$ cat config.mk
export PLATFORM = asap7
export DESIGN_NAME = fm_pingpong_scheduler_flat
export DESIGN_NICKNAME = d
export VERILOG_FILES = /design/src/rtl/fm_pingpong_scheduler_if.sv /design/src/rtl/fm_pingpong_scheduler.sv /design/src/flat_wrapper.sv
export SDC_FILE = /design/constraint.sdc
export NUM_CORES = 1
export LEC_CHECK = 0
export BUFFER_PORTS_ARGS = -buffer_cell BUFx2_ASAP7_75t_R
export CAP_MARGIN = 5
export CORE_MARGIN = 1.2
export CORE_UTILIZATION = 56
export CORNER = BC
export DETAILED_ROUTE_END_ITERATION = 16
export PLACE_DENSITY = 0.84
export SYNTH_ARGS = -nofsm -noshare
export SYNTH_HDL_FRONTEND = slang
export SYNTH_SLANG_ARGS = --single-unit
export TNS_END_PERCENT = 50
$ cat constraint.sdc
# times in ps, capacitances in fF
create_clock -name clock -period 374 [get_ports clock]
set_input_delay 56.1 -clock clock [delete_from_list [all_inputs] [get_ports clock]]
set_output_delay 56.1 -clock clock [all_outputs]
set_load 10 [all_outputs]
$ cat src/rtl/fm_pingpong_scheduler_if.sv
// Handshake/address bundle between the ping-pong feature-map scheduler and its
// producer/consumer side.
//   slave  : the scheduler. It takes wr_valid and rd_ready, and drives the rest.
//   master : the producer/consumer. It drives wr_valid and rd_ready, and observes the rest.
// Signals:
//   wr_valid/wr_ready/wr_en  producer handshake and RAM write strobe
//   wr_bank/wr_addr          write bank select and address
//   rd_ready/rd_en           consumer handshake and RAM read strobe
//   rd_bank/rd_addr          read bank select and address
//   rd_valid/rd_last         RAM data valid (1 cycle after rd_en), last word of a bank
//   bank_full                per-bank full flags
//   frame_done               1-cycle pulse after a bank finishes draining
interface fm_pingpong_scheduler_if #(
  parameter int ADDR_W = 7
);
  logic              wr_valid;
  logic              wr_ready;
  logic              wr_en;
  logic              wr_bank;
  logic [ADDR_W-1:0] wr_addr;
  logic              rd_ready;
  logic              rd_en;
  logic              rd_bank;
  logic [ADDR_W-1:0] rd_addr;
  logic              rd_valid;
  logic              rd_last;
  logic [1:0]        bank_full;
  logic              frame_done;

  modport slave (
    input  wr_valid, rd_ready,
    output wr_ready, wr_en, wr_bank, wr_addr,
    output rd_en, rd_bank, rd_addr, rd_valid, rd_last,
    output bank_full, frame_done
  );

  modport master (
    output wr_valid, rd_ready,
    input  wr_ready, wr_en, wr_bank, wr_addr,
    input  rd_en, rd_bank, rd_addr, rd_valid, rd_last,
    input  bank_full, frame_done
  );
endinterface

$ cat src/rtl/fm_pingpong_scheduler.sv
// Ping-pong feature-map buffer sequencer. One producer fills one bank while one
// consumer drains the other bank. The module generates the RAM write and read
// strobes, addresses and bank selects, and tracks a full flag for each bank.
// Ports:
//   clock   rising-edge clock
//   reset   synchronous active-high reset
//   flush   synchronous abort with the same effect as reset; used for a layer restart
//   fm_bus  scheduler side (slave) of fm_pingpong_scheduler_if
// Writes issue with 0 latency. Read data is valid 1 cycle after rd_en.
module fm_pingpong_scheduler #(
  parameter int FM_DEPTH = 121,
  parameter int ADDR_W   = 7
) (
  input  logic                      clock,
  input  logic                      reset,
  input  logic                      flush,
  fm_pingpong_scheduler_if.slave    fm_bus
);

  localparam logic [ADDR_W-1:0] LAST_ADDR = ADDR_W'(FM_DEPTH - 1);

  logic              r_wr_sel;
  logic              r_rd_sel;
  logic [ADDR_W-1:0] r_wr_cnt;
  logic [ADDR_W-1:0] r_rd_cnt;
  logic [1:0]        r_bank_full;
  logic              r_vld_p1;
  logic              r_rd_last_p1;
  logic              r_frame_done_p1;

  logic w_wr_ready;
  logic w_wr_en;
  logic w_wr_wrap;
  logic w_rd_en;
  logic w_rd_wrap;

  assign w_wr_ready = ~r_bank_full[r_wr_sel];
  assign w_wr_en    = fm_bus.wr_valid & w_wr_ready;
  assign w_wr_wrap  = w_wr_en & (r_wr_cnt == LAST_ADDR);
  assign w_rd_en    = r_bank_full[r_rd_sel] & fm_bus.rd_ready;
  assign w_rd_wrap  = w_rd_en & (r_rd_cnt == LAST_ADDR);

  // Stage p0: the strobes and addresses come straight from the current state.
  assign fm_bus.wr_ready   = w_wr_ready;
  assign fm_bus.wr_en      = w_wr_en;
  assign fm_bus.wr_bank    = r_wr_sel;
  assign fm_bus.wr_addr    = r_wr_cnt;
  assign fm_bus.rd_en      = w_rd_en;
  assign fm_bus.rd_bank    = r_rd_sel;
  assign fm_bus.rd_addr    = r_rd_cnt;
  assign fm_bus.bank_full  = r_bank_full;

  // Stage p1: these outputs follow the RAM read latency.
  assign fm_bus.rd_valid   = r_vld_p1;
  assign fm_bus.rd_last    = r_rd_last_p1;
  assign fm_bus.frame_done = r_frame_done_p1;

  always_ff @(posedge clock) begin
    if (reset || flush) begin
      r_wr_sel        <= 1'b0;
      r_rd_sel        <= 1'b0;
      r_wr_cnt        <= '0;
      r_rd_cnt        <= '0;
      r_bank_full     <= 2'b00;
      r_vld_p1        <= 1'b0;
      r_rd_last_p1    <= 1'b0;
      r_frame_done_p1 <= 1'b0;
    end else begin
      // A write only targets a non-full bank, and a read only targets a full bank.
      // The set below and the clear further down therefore always hit different
      // bits, and both apply in the same cycle.
      if (w_wr_en) begin
        if (w_wr_wrap) begin
          r_wr_cnt              <= '0;
          r_bank_full[r_wr_sel] <= 1'b1;
          r_wr_sel              <= ~r_wr_sel;
        end else begin
          r_wr_cnt <= r_wr_cnt + ADDR_W'(1);
        end
      end
      if (w_rd_en) begin
        if (w_rd_wrap) begin
          r_rd_cnt              <= '0;
          r_bank_full[r_rd_sel] <= 1'b0;
          r_rd_sel              <= ~r_rd_sel;
        end else begin
          r_rd_cnt <= r_rd_cnt + ADDR_W'(1);
        end
      end
      r_vld_p1        <= w_rd_en;
      r_rd_last_p1    <= w_rd_wrap;
      r_frame_done_p1 <= w_rd_wrap;
    end
  end

endmodule
$ cat src/flat_wrapper.sv
// flat-port wrapper written by rule: the top's interface ports become plain ports
module fm_pingpong_scheduler_flat 
#(
  parameter int FM_DEPTH = 121,
  parameter int ADDR_W   = 7
)
  (clock, reset, flush, fm_bus_wr_valid, fm_bus_rd_ready, fm_bus_wr_ready, fm_bus_wr_en, fm_bus_wr_bank, fm_bus_wr_addr, fm_bus_rd_en, fm_bus_rd_bank, fm_bus_rd_addr, fm_bus_rd_valid, fm_bus_rd_last, fm_bus_bank_full, fm_bus_frame_done);
  fm_pingpong_scheduler_if #(.ADDR_W(ADDR_W)) fm_bus_i ();
  input  logic clock;
  input  logic reset;
  input  logic flush;
  input wire logic [$bits(fm_bus_i.wr_valid)-1:0] fm_bus_wr_valid;
  input wire logic [$bits(fm_bus_i.rd_ready)-1:0] fm_bus_rd_ready;
  output wire logic [$bits(fm_bus_i.wr_ready)-1:0] fm_bus_wr_ready;
  output wire logic [$bits(fm_bus_i.wr_en)-1:0] fm_bus_wr_en;
  output wire logic [$bits(fm_bus_i.wr_bank)-1:0] fm_bus_wr_bank;
  output wire logic [$bits(fm_bus_i.wr_addr)-1:0] fm_bus_wr_addr;
  output wire logic [$bits(fm_bus_i.rd_en)-1:0] fm_bus_rd_en;
  output wire logic [$bits(fm_bus_i.rd_bank)-1:0] fm_bus_rd_bank;
  output wire logic [$bits(fm_bus_i.rd_addr)-1:0] fm_bus_rd_addr;
  output wire logic [$bits(fm_bus_i.rd_valid)-1:0] fm_bus_rd_valid;
  output wire logic [$bits(fm_bus_i.rd_last)-1:0] fm_bus_rd_last;
  output wire logic [$bits(fm_bus_i.bank_full)-1:0] fm_bus_bank_full;
  output wire logic [$bits(fm_bus_i.frame_done)-1:0] fm_bus_frame_done;
  assign fm_bus_i.wr_valid = fm_bus_wr_valid;
  assign fm_bus_i.rd_ready = fm_bus_rd_ready;
  assign fm_bus_wr_ready = fm_bus_i.wr_ready;
  assign fm_bus_wr_en = fm_bus_i.wr_en;
  assign fm_bus_wr_bank = fm_bus_i.wr_bank;
  assign fm_bus_wr_addr = fm_bus_i.wr_addr;
  assign fm_bus_rd_en = fm_bus_i.rd_en;
  assign fm_bus_rd_bank = fm_bus_i.rd_bank;
  assign fm_bus_rd_addr = fm_bus_i.rd_addr;
  assign fm_bus_rd_valid = fm_bus_i.rd_valid;
  assign fm_bus_rd_last = fm_bus_i.rd_last;
  assign fm_bus_bank_full = fm_bus_i.bank_full;
  assign fm_bus_frame_done = fm_bus_i.frame_done;
  fm_pingpong_scheduler #(.FM_DEPTH(FM_DEPTH), .ADDR_W(ADDR_W)) u_core (.clock(clock), .reset(reset), .flush(flush), .fm_bus(fm_bus_i));
endmodule
==> flow_metrics.py, run 1 <==
metrics = {
    "route": {
        "dr_wl_m4_um": 15,
        "wl_m3_um": 112,
        "routed_wl_um": 234,
        "num_vias": 979,
        "drc": 0,
        "wl_m2_um": 90,
        "antenna_left": 0,
        "drt_iter0_drc": 14,
        "wl_per_cell_um": 1.35,
        "avgViaCountPerCell": 5.66,
        "first_pass_iters": 2,
    },
    "timing": {
        "tightest_slew_ps": 48.6,
        "period_needed_ps": 238,
        "relSlewSlack_pct": 84.8,
        "fin_crit_sh_pct": 63.5,
        "report.final.slew_viol_count": 0,
        "setup_viol": 0,
        "setup_ws_ps": 136,
        "finClkSkew_ps": 2.10,
        "hold_viol": 0,
        "final.setup.tns_ps": 0,
        "fmax_ghz": 4.21,
        "rsz0062_at_grt": "false",
    },
    "power": {
        "pwr-share-clk_pct": 28.6,
        "p_leak_nw": 11.2,
        "combPwrFrac_pct": 6.3,
        "power_density_nw_per_um2": 7140,
        "netSwitchingPower_mw": 0.0294,
        "ir_worst_vdd_mv": 2.80,
        "seqPwrFrac_pct": 65.1,
        "p_int_mw": 0.0944,
        "power.total_mw": 0.124,
        "power.share.switching_pct": 23.8,
    },
    "placed_design": {
        "io_buffer_count": 28,
        "gp_congestion": 0.485,
        "dpl_cell_area_um2": 17.1,
        "dpl.hpwl_um": 191,
        "pre_cts_ws_ps": 177,
    },
    "clocking": {
        "clkLatencyLatePin_ps": 34,
        "ctsResizeCount": 0,
        "h-tree-depth": 1,
        "cts_made_buffers": 3,
        "cts_setup_buffers": 0,
        "ctsHoldBuffers": 0,
        "clk_pin_slew_ps": 24,
        "cts-root-buf": "BUFx2",
        "clk_path_buf_depth": 2,
        "cts_tree": "built",
        "cts.sinks": 20,
    },
    "cells_and_area": {
        "drive_gt1_share_pct": 46.0,
        "most-common-layout-cells": "BUFx2, INVx1, DFFHQNx1, AND2x2",
        "utilization_pct": 71.8,
        "design_area_um2": 17.3,
        "num_antenna_cells": 0,
        "fillers": 134,
        "layout.nets": 144,
        "multiInputGateArea_um2": 7.10,
        "layout_commonest_cell": "BUFx2",
        "area_growth_syn_to_layout_pct": 21.7,
        "seq_area_um2": 5.83,
    },
    "yosys": {
        "synth.ff_latch_count": 20,
        "seq_area_frac_synth_pct": 40.9,
        "synth_flop_cell": "DFFHQNx1",
        "syn_inst": 108,
        "synth_cell_type_count": 27,
        "syn-mean-instance-area_um2": 0.132,
        "synth_top_cell_area_share_pct": 40.9,
        "async_flop_share_pct": 0,
        "yosys.area.top_type": "DFFHQNx1",
        "synth_area_um2": 14.2,
        "synth.yosys.warnings": 1,
        "syn_nets": 113,
        "synthTopCellsByArea": "DFFHQNx1, XNOR2x2, AND2x2",
    },
    "floorplan": {
        "rows": 18,
        "die_w_um": 7.44,
        "die_h_um": 7.44,
        "floorplan.initialDensity_pct": 59.0,
        "core_um2": 24.1,
        "ioPinCount": 29,
        "fp.dieArea_um2": 55.4,
    },
    "min_path": {
        "holdPathStages": 2,
        "min_from": "u_core.fm_bus.wr_addr[4]",
        "hold_path.class": "reg -> reg",
        "min_to": "u_core.fm_bus.wr_addr[4]",
    },
    "worst_setup_path": {
        "worst-path-max-fanout": 6,
        "crit_path_top_delay_cell": "DFFHQNx1",
        "cp_cell_sequence": "AND2x2 > AO21x1 > AND2x2 > BUFx2",
        "crit_path_end_kind": "primary output",
        "cpMostUsedCell": "AND2x2",
        "crit_required_ps": 318,
        "max_stage_delay_ps": 49,
        "start_kind": "flip-flop",
        "cp.arrival_ps": 181,
        "reg2reg_depth": 5,
        "crit_family": "flip-flops",
        "critPathKind": "reg -> out",
        "reg2reg_to": "u_core.fm_bus.wr_bank",
        "path_buf_inv": 1,
        "rrSetupSlack_ps": 199,
        "r2r-start": "u_core.fm_bus.wr_bank",
    },
    "status": {
        "status": "complete, no violations",
    },
    "global_routing": {
        "grt.total_usage_pct": 5.44,
        "gr-total-overflow": 0,
        "grt_max_degree": 11,
        "grt_pass1_wl_um": 393,
        "grt_pass1_vias": 944,
    },
    "run": {
        "drv_cap": 0,
    },
}
## final cells by class
class                   instances  share of cell area [%]
clock buffers                   3                    1.26
flip-flops and latches         20                    33.6
well taps                      36                    6.06
repair buffers                 28                    11.8
inverters                      23                    6.31
multi-input cells              63                    41.0
## tightest hold or removal path: cells and delay by family (launching register included)
family | cells | cell delay (ps)
AO/OA/AOI/OAI | 1 | 7
flip-flops | 1 | 44
AND/OR/NAND/NOR | 1 | 12
## layer usage
layer  up-vias  part of all wire [%]  track usage (%)
M4          24                   6.4             1.88
M3          47                    48             10.6
M2         507                    38             10.6
M7           -                     0                0
M1         401                     -                -
M6           0                     0                0
M5           0                   6.8             3.49
## state kept, by name, indices dropped and copies added (netlist names)
| signal | cells |
|---|---|
| u_core.fm_bus.rd_addr | 7 |
| u_core.fm_bus.wr_addr | 7 |
| u_core.fm_bus.bank_full | 2 |
| u_core.fm_bus.rd_bank | 1 |
| u_core.fm_bus.rd_last | 1 |
| u_core.fm_bus.rd_valid | 1 |
| u_core.fm_bus.wr_bank | 1 |
## stage by stage
| stage | hold WS [ps] | cells |
|---|---|---|
| 5_1_grt | 50.9 | 173 |
| 2_1_floorplan | 46.7 | 108 |
| 6_report | 49.1 | 173 |
| 4_1_cts | 49.5 | 173 |
| 3_5_place_dp | 48.9 | 170 |
| 3_3_place_gp | 47.8 | 170 |
## Yosys cell counts (2+ instances only)
master,instances
AND2x2,12
AND2x4,2
AND3x1,8
AND4x1,2
AO21x1,5
DFFHQNx1,20
INVx1,20
NAND2x1,2
NOR2x1,4
OA211x2,3
OAI21x1,4
OR2x2,2
OR3x1,3
XNOR2x2,8
## logic make-up after synthesis
| kind of cell | Yosys count | share of synthesized area [%] |
|---|---|---|
| compound gates | 13 | 10.4 |
| buf+inv | 25 | 9.21 |
| flops | 20 | 40.9 |
| xor+xnor | 9 | 10.2 |
| simple gates | 41 | 29.2 |
## worst max path at each step
stage	startpoint	endpoint	slack [ps]	cells after the start
floorplan	u_core.fm_bus.wr_bank	fm_bus_wr_en	179	4
global placement	u_core.fm_bus.wr_bank	fm_bus_wr_en	179	4
detailed placement	u_core.fm_bus.wr_bank	fm_bus_wr_en	177	4
CTS	u_core.fm_bus.wr_bank	fm_bus_wr_en	136	4
global route	u_core.fm_bus.wr_bank	fm_bus_wr_en	131	4
finish	u_core.fm_bus.wr_bank	fm_bus_wr_en	136	4
## power groups by stage
stage | combinational, mW | sequential (mW) | clock [mW]
3_3_place_gp | 0.00773 | 0.0839 | 0
5_1_grt | 0.00816 | 0.0807 | 0.0383
4_1_cts | 0.00786 | 0.0806 | 0.0361
3_5_place_dp | 0.00782 | 0.0840 | 0
6_report | 0.00782 | 0.0806 | 0.0354
2_1_floorplan | 0.00551 | 0.0839 | 0
Power figures use the tool's default switching activity.
==> run 2: changes to the inputs <==
--- a/config.mk
+++ b/config.mk
@@ -8,10 +8,10 @@
 export BUFFER_PORTS_ARGS = -buffer_cell BUFx2_ASAP7_75t_R
 export CAP_MARGIN = 5
 export CORE_MARGIN = 1.2
-export CORE_UTILIZATION = 56
+export CORE_UTILIZATION = 47
 export CORNER = BC
 export DETAILED_ROUTE_END_ITERATION = 16
-export PLACE_DENSITY = 0.84
+export PLACE_DENSITY = 0.76
 export SYNTH_ARGS = -nofsm -noshare
 export SYNTH_HDL_FRONTEND = slang
 export SYNTH_SLANG_ARGS = --single-unit
==> constraint.sdc (replaced) <==
# times in ps, capacitances in fF
create_clock -name clock -period 197 [get_ports clock]
set_input_delay 29.55 -clock clock [delete_from_list [all_inputs] [get_ports clock]]
set_output_delay 29.55 -clock clock [all_outputs]
set_load 10 [all_outputs]
==> run 2 against run 1 <==
Global-route usage fell by 0.31 points. Core utilization fell by 7.7 points. Flip-flop and latch count did not move. Die area rose by 13%. Largest power group unchanged. First-iteration DRC count fell by 57%. Largest cell class unchanged.
==> flow_metrics.py, run 2 (synthesis gave the netlist of run 1 again) <==
metrics = {
    "status": {
        "status": "complete, no violations",
    },
    "route": {
        "routed_wl_um": 245,
        "drc": 0,
        "avgViaCountPerCell": 5.63,
        "first_pass_iters": 2,
        "wl_per_cell_um": 1.36,
        "drt_iter0_drc": 6,
        "num_vias": 1013,
        "antenna_left": 0,
    },
    "timing": {
        "final.setup.tns_ps": 0,
        "fin_hold_ws_ps": 28.5,
        "period_needed_ps": 190,
        "tightest_slew_ps": 48.9,
        "hold_viol": 0,
        "relSlewSlack_pct": 84.7,
        "report.final.slew_viol_count": 0,
        "rsz0062_at_grt": "false",
        "fmax_ghz": 5.26,
        "finClkSkew_ps": 2.23,
        "setup_viol": 0,
        "fin_crit_sh_pct": 96.5,
    },
    "clocking": {
        "clk_pin_slew_ps": 23,
        "cts_made_buffers": 3,
        "h-tree-depth": 1,
        "cts-root-buf": "BUFx2",
        "clkLatencyLatePin_ps": 33,
        "ctsHoldBuffers": 0,
        "cts.sinks": 20,
        "clk_path_buf_depth": 2,
        "cts_tree": "built",
    },
    "worst_setup_path": {
        "cpMostUsedCell": "AND2x2",
        "crit_path_top_delay_cell": "DFFHQNx1",
        "start_kind": "flip-flop",
        "cp_cell_sequence": "AND2x2 > AO21x2 > AND2x2 > BUFx4f",
        "max_stage_delay_ps": 46,
        "crit_family": "flip-flops",
        "crit_required_ps": 167,
        "worst-path-max-fanout": 6,
        "crit_path_end_kind": "primary output",
        "critPathKind": "reg -> out",
        "cp.arrival_ps": 160,
        "path_buf_inv": 1,
    },
    "power": {
        "power_density_nw_per_um2": 13000,
        "p_leak_nw": 12.2,
        "power.total_mw": 0.233,
        "ir_worst_vdd_mv": 6.49,
    },
    "cells_and_area": {
        "drive_gt1_share_pct": 49.3,
        "design_area_um2": 17.9,
        "layout_commonest_cell": "BUFx2",
        "area_growth_syn_to_layout_pct": 26.0,
        "most-common-layout-cells": "BUFx2, INVx1, DFFHQNx1, AND2x2",
        "fillers": 162,
        "multiInputGateArea_um2": 7.12,
        "layout.nets": 149,
        "fin_cells": 180,
        "seq_area_um2": 5.85,
        "num_antenna_cells": 0,
    },
    "placed_design": {
        "io_buffer_count": 28,
        "dpl.hpwl_um": 200,
        "dpl_cell_area_um2": 17.2,
        "gp_congestion": 0.469,
        "placed_cells": 172,
    },
    "floorplan": {
        "floorplan.initialDensity_pct": 50.9,
        "ioPinCount": 29,
        "fp.dieArea_um2": 62.5,
        "core_um2": 28.0,
        "die_w_um": 7.91,
        "die_h_um": 7.91,
        "rows": 19,
    },
    "global_routing": {
        "grt_pass1_wl_um": 403,
        "grt_pass1_vias": 990,
        "gr-total-overflow": 0,
        "grt_max_degree": 11,
        "grt.total_usage_pct": 5.13,
    },
    "run": {
        "drv_cap": 0,
    },
    "min_path": {
        "hold_path.class": "in -> reg",
    },
}
## run 2: cell types whose count changed in the layout (fill, tap and decap cells not counted), sizes merged
cell  delta
BUF      +5
## run 2: power breakdown
| group | total (mW) | leakage [nW] | switching, mW | internal, mW |
|---|---|---|---|---|
| combinational | 0.0152 | 8.74 | 0.00907 | 0.00613 |
| clock | 0.0653 | 0.130 | 0.0444 | 0.0209 |
| sequential | 0.153 | 3.34 | 0.000544 | 0.152 |
| total | 0.233 | 12.2 | 0.0540 | 0.179 |
## run 2: path summary, 6_finish.rpt
kind | startpoint | endpoint | slack, ps | cells past startpoint
setup / recovery | u_core.fm_bus.wr_bank | fm_bus_wr_en | 7 | 4
hold / removal | flush | u_core.fm_bus.rd_addr[2] | 28 | 3
setup reg to reg | u_core.fm_bus.wr_bank | u_core.fm_bus.bank_full[1] | 27 | 6
hold reg to reg | u_core.fm_bus.wr_addr[4] | u_core.fm_bus.wr_addr[4] | 49 | 2
## run 2: per-stage QoR
step	util [%]	setup slack, ps
5_1_grt	64.1	1.32
6_report	64.1	6.97
4_1_cts	62.9	0.0514
3_3_place_gp	61.4	21.7
3_5_place_dp	61.4	19.3
2_1_floorplan	-	4.16
## run 2: final cells by class
type / count / share of cell area (%)
Clock buffer: 3 / 1.22
Inverter: 23 / 6.09
Multi-Input combinational cell: 63 / 39.6
Sequential cell: 20 / 32.6
Tap cell: 38 / 6.17
Timing Repair Buffer: 33 / 14.3
## run 2: worst reg2reg max path: cells and delay by family, from the launching register on
kind,cells,stage delay (ps)
compound gates,3,52
buf+inv,1,16
flops,1,46
simple gates,2,50
## run 2: what timing repair did
| item | 4_1_cts | 5_1_grt |
|---|---|---|
| gates resized for setup | 3 | 3 |
| setup endpoints to repair | 2 | 2 |
| gates cloned | 0 | 0 |
| setup buffers | 2 | 3 |
| endpoints found under the hold margin | 0 | 0 |
## run 2: metal layers
metal	vias to the layer above	global-route usage (%)	wire, um
M1	410	-	-
M2	522	10.3	85
M3	55	10.2	115
M4	26	1.78	23
M5	0	2.80	21
M6	0	0	0
M7	-	0	0
==> run 3: changes to the inputs <==
--- a/config.mk
+++ b/config.mk
@@ -7,6 +7,7 @@
 export LEC_CHECK = 0
 export BUFFER_PORTS_ARGS = -buffer_cell BUFx2_ASAP7_75t_R
 export CAP_MARGIN = 5
+export CORE_ASPECT_RATIO = 1.25
 export CORE_MARGIN = 1.2
 export CORE_UTILIZATION = 47
 export CORNER = BC
==> constraint.sdc (replaced) <==
# times in ps, capacitances in fF
create_clock -name clock -period 197 [get_ports clock]
set_input_delay 49.25 -clock clock [delete_from_list [all_inputs] [get_ports clock]]
set_output_delay 49.25 -clock clock [all_outputs]
set_load 10 [all_outputs]
==> run 3 against run 2 <==
The run now ends with negative setup slack unresolved. Via count shrank 2.3%. Register-to-register slack got worse by 21 ps. Clock skew up 0.70 ps. Critical path depth stayed put. Non-clock buffer count is 5 higher. Sequential share of layout area fell by 1.7 points. Die area grew 0.27%. Total power increased by 1.5%. Largest cell class unchanged. Largest power group unchanged. Highest routed layer unchanged.
==> flow_metrics.py, run 3 (synthesis gave the netlist of run 1 again) <==
metrics = {
    "route": {
        "dr_wl_m4_um": 27,
        "first_pass_iters": 2,
        "wl_m3_um": 124,
        "drt_iter0_drc": 25,
        "wl_m2_um": 92,
        "routed_wl_um": 256,
        "drc": 0,
        "num_vias": 990,
        "wl_per_cell_um": 1.34,
        "antenna_left": 0,
        "avgViaCountPerCell": 5.18,
    },
    "cells_and_area": {
        "layout_commonest_cell": "BUFx2",
        "layout.nets": 154,
        "drive_gt1_share_pct": 50.3,
        "most-common-layout-cells": "BUFx2, INVx1, DFFHQNx1, AND2x2, BUFx3",
        "num_antenna_cells": 0,
        "area_growth_syn_to_layout_pct": 32.6,
    },
    "placed_design": {
        "gp_congestion": 0.522,
        "dpl.hpwl_um": 196,
        "io_buffer_count": 28,
        "pre_cts_ws_ps": 16.7,
    },
    "power": {
        "ir_worst_vdd_mv": 8.04,
        "seqPwrFrac_pct": 64.6,
        "p_leak_nw": 13.3,
        "p_int_mw": 0.181,
        "power.share.switching_pct": 23.4,
        "pwr-share-clk_pct": 28.0,
        "netSwitchingPower_mw": 0.0555,
        "power_density_nw_per_um2": 12500,
        "combPwrFrac_pct": 7.4,
    },
    "global_routing": {
        "busiest_layer": "M2",
        "gr-total-overflow": 0,
        "grt_pass1_vias": 997,
        "grt_use_m4_pct": 2.48,
        "grt_max_degree": 11,
        "grt_pass1_wl_um": 422,
        "m3_usage_pct": 10.3,
        "grt.total_usage_pct": 5.10,
        "grt.m2_usage_pct": 10.4,
    },
    "min_path": {
        "hold_path.class": "in -> reg",
    },
    "timing": {
        "period_needed_ps": 202,
        "fin_crit_sh_pct": 103,
        "report.final.slew_viol_count": 0,
        "relSlewSlack_pct": 84.4,
        "finClkSkew_ps": 2.93,
        "fmax_ghz": 4.94,
        "final.setup.tns_ps": -7.40,
        "tightest_slew_ps": 49.8,
        "rsz0062_at_grt": "true",
        "setup_viol": 3,
        "hold_viol": 0,
        "setup_ws_ps": -5.46,
    },
    "worst_setup_path": {
        "start_kind": "flip-flop",
        "max_stage_delay_ps": 47,
        "crit_family": "flip-flops",
        "cp_cell_sequence": "AND2x2 > AO21x2 > AND2x4 > BUFx12f",
        "critPathKind": "reg -> out",
        "crit_required_ps": 148,
        "worst-path-max-fanout": 3,
        "path_buf_inv": 1,
        "cp.arrival_ps": 153,
        "crit_path_top_delay_cell": "DFFHQNx1",
        "crit_path_end_kind": "primary output",
    },
    "clocking": {
        "clk_pin_slew_ps": 24,
        "cts.sinks": 20,
        "clk_path_buf_depth": 2,
        "cts_tree": "built",
        "cts-root-buf": "BUFx2",
        "cts_made_buffers": 3,
        "clkLatencyLatePin_ps": 34,
        "h-tree-depth": 1,
    },
    "status": {
        "status": "finished with violations",
        "violations": "negative setup slack",
    },
    "floorplan": {
        "rows": 22,
        "die_w_um": 7.32,
        "fp.dieArea_um2": 62.7,
        "die_h_um": 8.56,
        "core_um2": 28.9,
        "floorplan.initialDensity_pct": 49.3,
        "ioPinCount": 29,
    },
    "run": {
        "drv_cap": 0,
    },
}
==> run 3: cell count changes in the layout (fill, tap and decap cells not counted) <==
| cell | delta |
|---|---|
| BUFx3 | +5 |
| BUFx12f | +2 |
| AND2x2 | -1 |
| BUFx4f | -2 |
| DFFHQNx2 | -1 |
| AND2x4 | +1 |
| DFFHQNx1 | +1 |
==> run 3: path summary, 6_finish.rpt <==
check	from	to	slack [ps]	cells after the start
worst max-delay path	u_core.fm_bus.wr_bank	fm_bus_wr_en	-5	4
worst min-delay path	flush	u_core.fm_bus.wr_addr[2]	49	3
worst max register to register	u_core.fm_bus.wr_bank	u_core.fm_bus.wr_addr[5]	5	8
worst min register to register	u_core.fm_bus.wr_addr[6]	u_core.fm_bus.wr_addr[6]	50	2
==> run 3: through the flow <==
stage	utilization [%]	std cells	power [mW]	area [um2]	hold WS, ps
floorplan	-	108	0.170	14.2	46.7
global placement	60.4	179	0.174	17.4	48.3
detailed placement	60.4	179	0.174	17.4	48.5
CTS	63.5	186	0.237	18.3	48.5
global route	65.5	191	0.242	18.9	49.1
finish	65.5	191	0.237	18.9	48.8
==> run 3: power groups by stage <==
| stage | sequential (mW) | combinational [mW] | clock, mW |
|---|---|---|---|
| after CTS | 0.153 | 0.0171 | 0.0668 |
| after global placement | 0.159 | 0.0148 | 0 |
| final | 0.153 | 0.0176 | 0.0662 |
| after detailed placement | 0.159 | 0.0149 | 0 |
| after floorplan | 0.159 | 0.0105 | 0 |
| after global routing | 0.153 | 0.0181 | 0.0706 |
==> run 3: area by class of cell <==
class                           count  area (um2)
Clock buffer                        3       0.219
Sequential cell                    20        5.83
Multi-Input combinational cell     63        7.17
Tap cell                           44        1.28
Fill cell                         148        9.97
Inverter                           23        1.09
Timing Repair Buffer               38        3.30
==> run 3: metal layers <==
| layer | share of wire [%] | up-vias |
|---|---|---|
| M2 | 36 | 507 |
| M6 | 0 | 0 |
| M5 | 4.3 | 0 |
| M3 | 48 | 49 |
| M4 | 11 | 13 |
| M1 | - | 421 |
| M7 | 0 | - |
==> run 3: repair_timing <==
action	in CTS	in global routing
pin swaps	1	3
endpoints found under the setup margin	3	3
hold buffers	0	0
setup buffers	4	5
resized for setup	9	1
==> run 3: worst reg2reg max path, stage by stage, from the launching register on <==
cell and delay, ps:
DFFHQNx1 47, AND2x2 19, AO21x2 20, BUFx3 14, BUFx3 13, BUFx3 15
NAND3x1 17, XNOR2x2 26, AND2x2 14
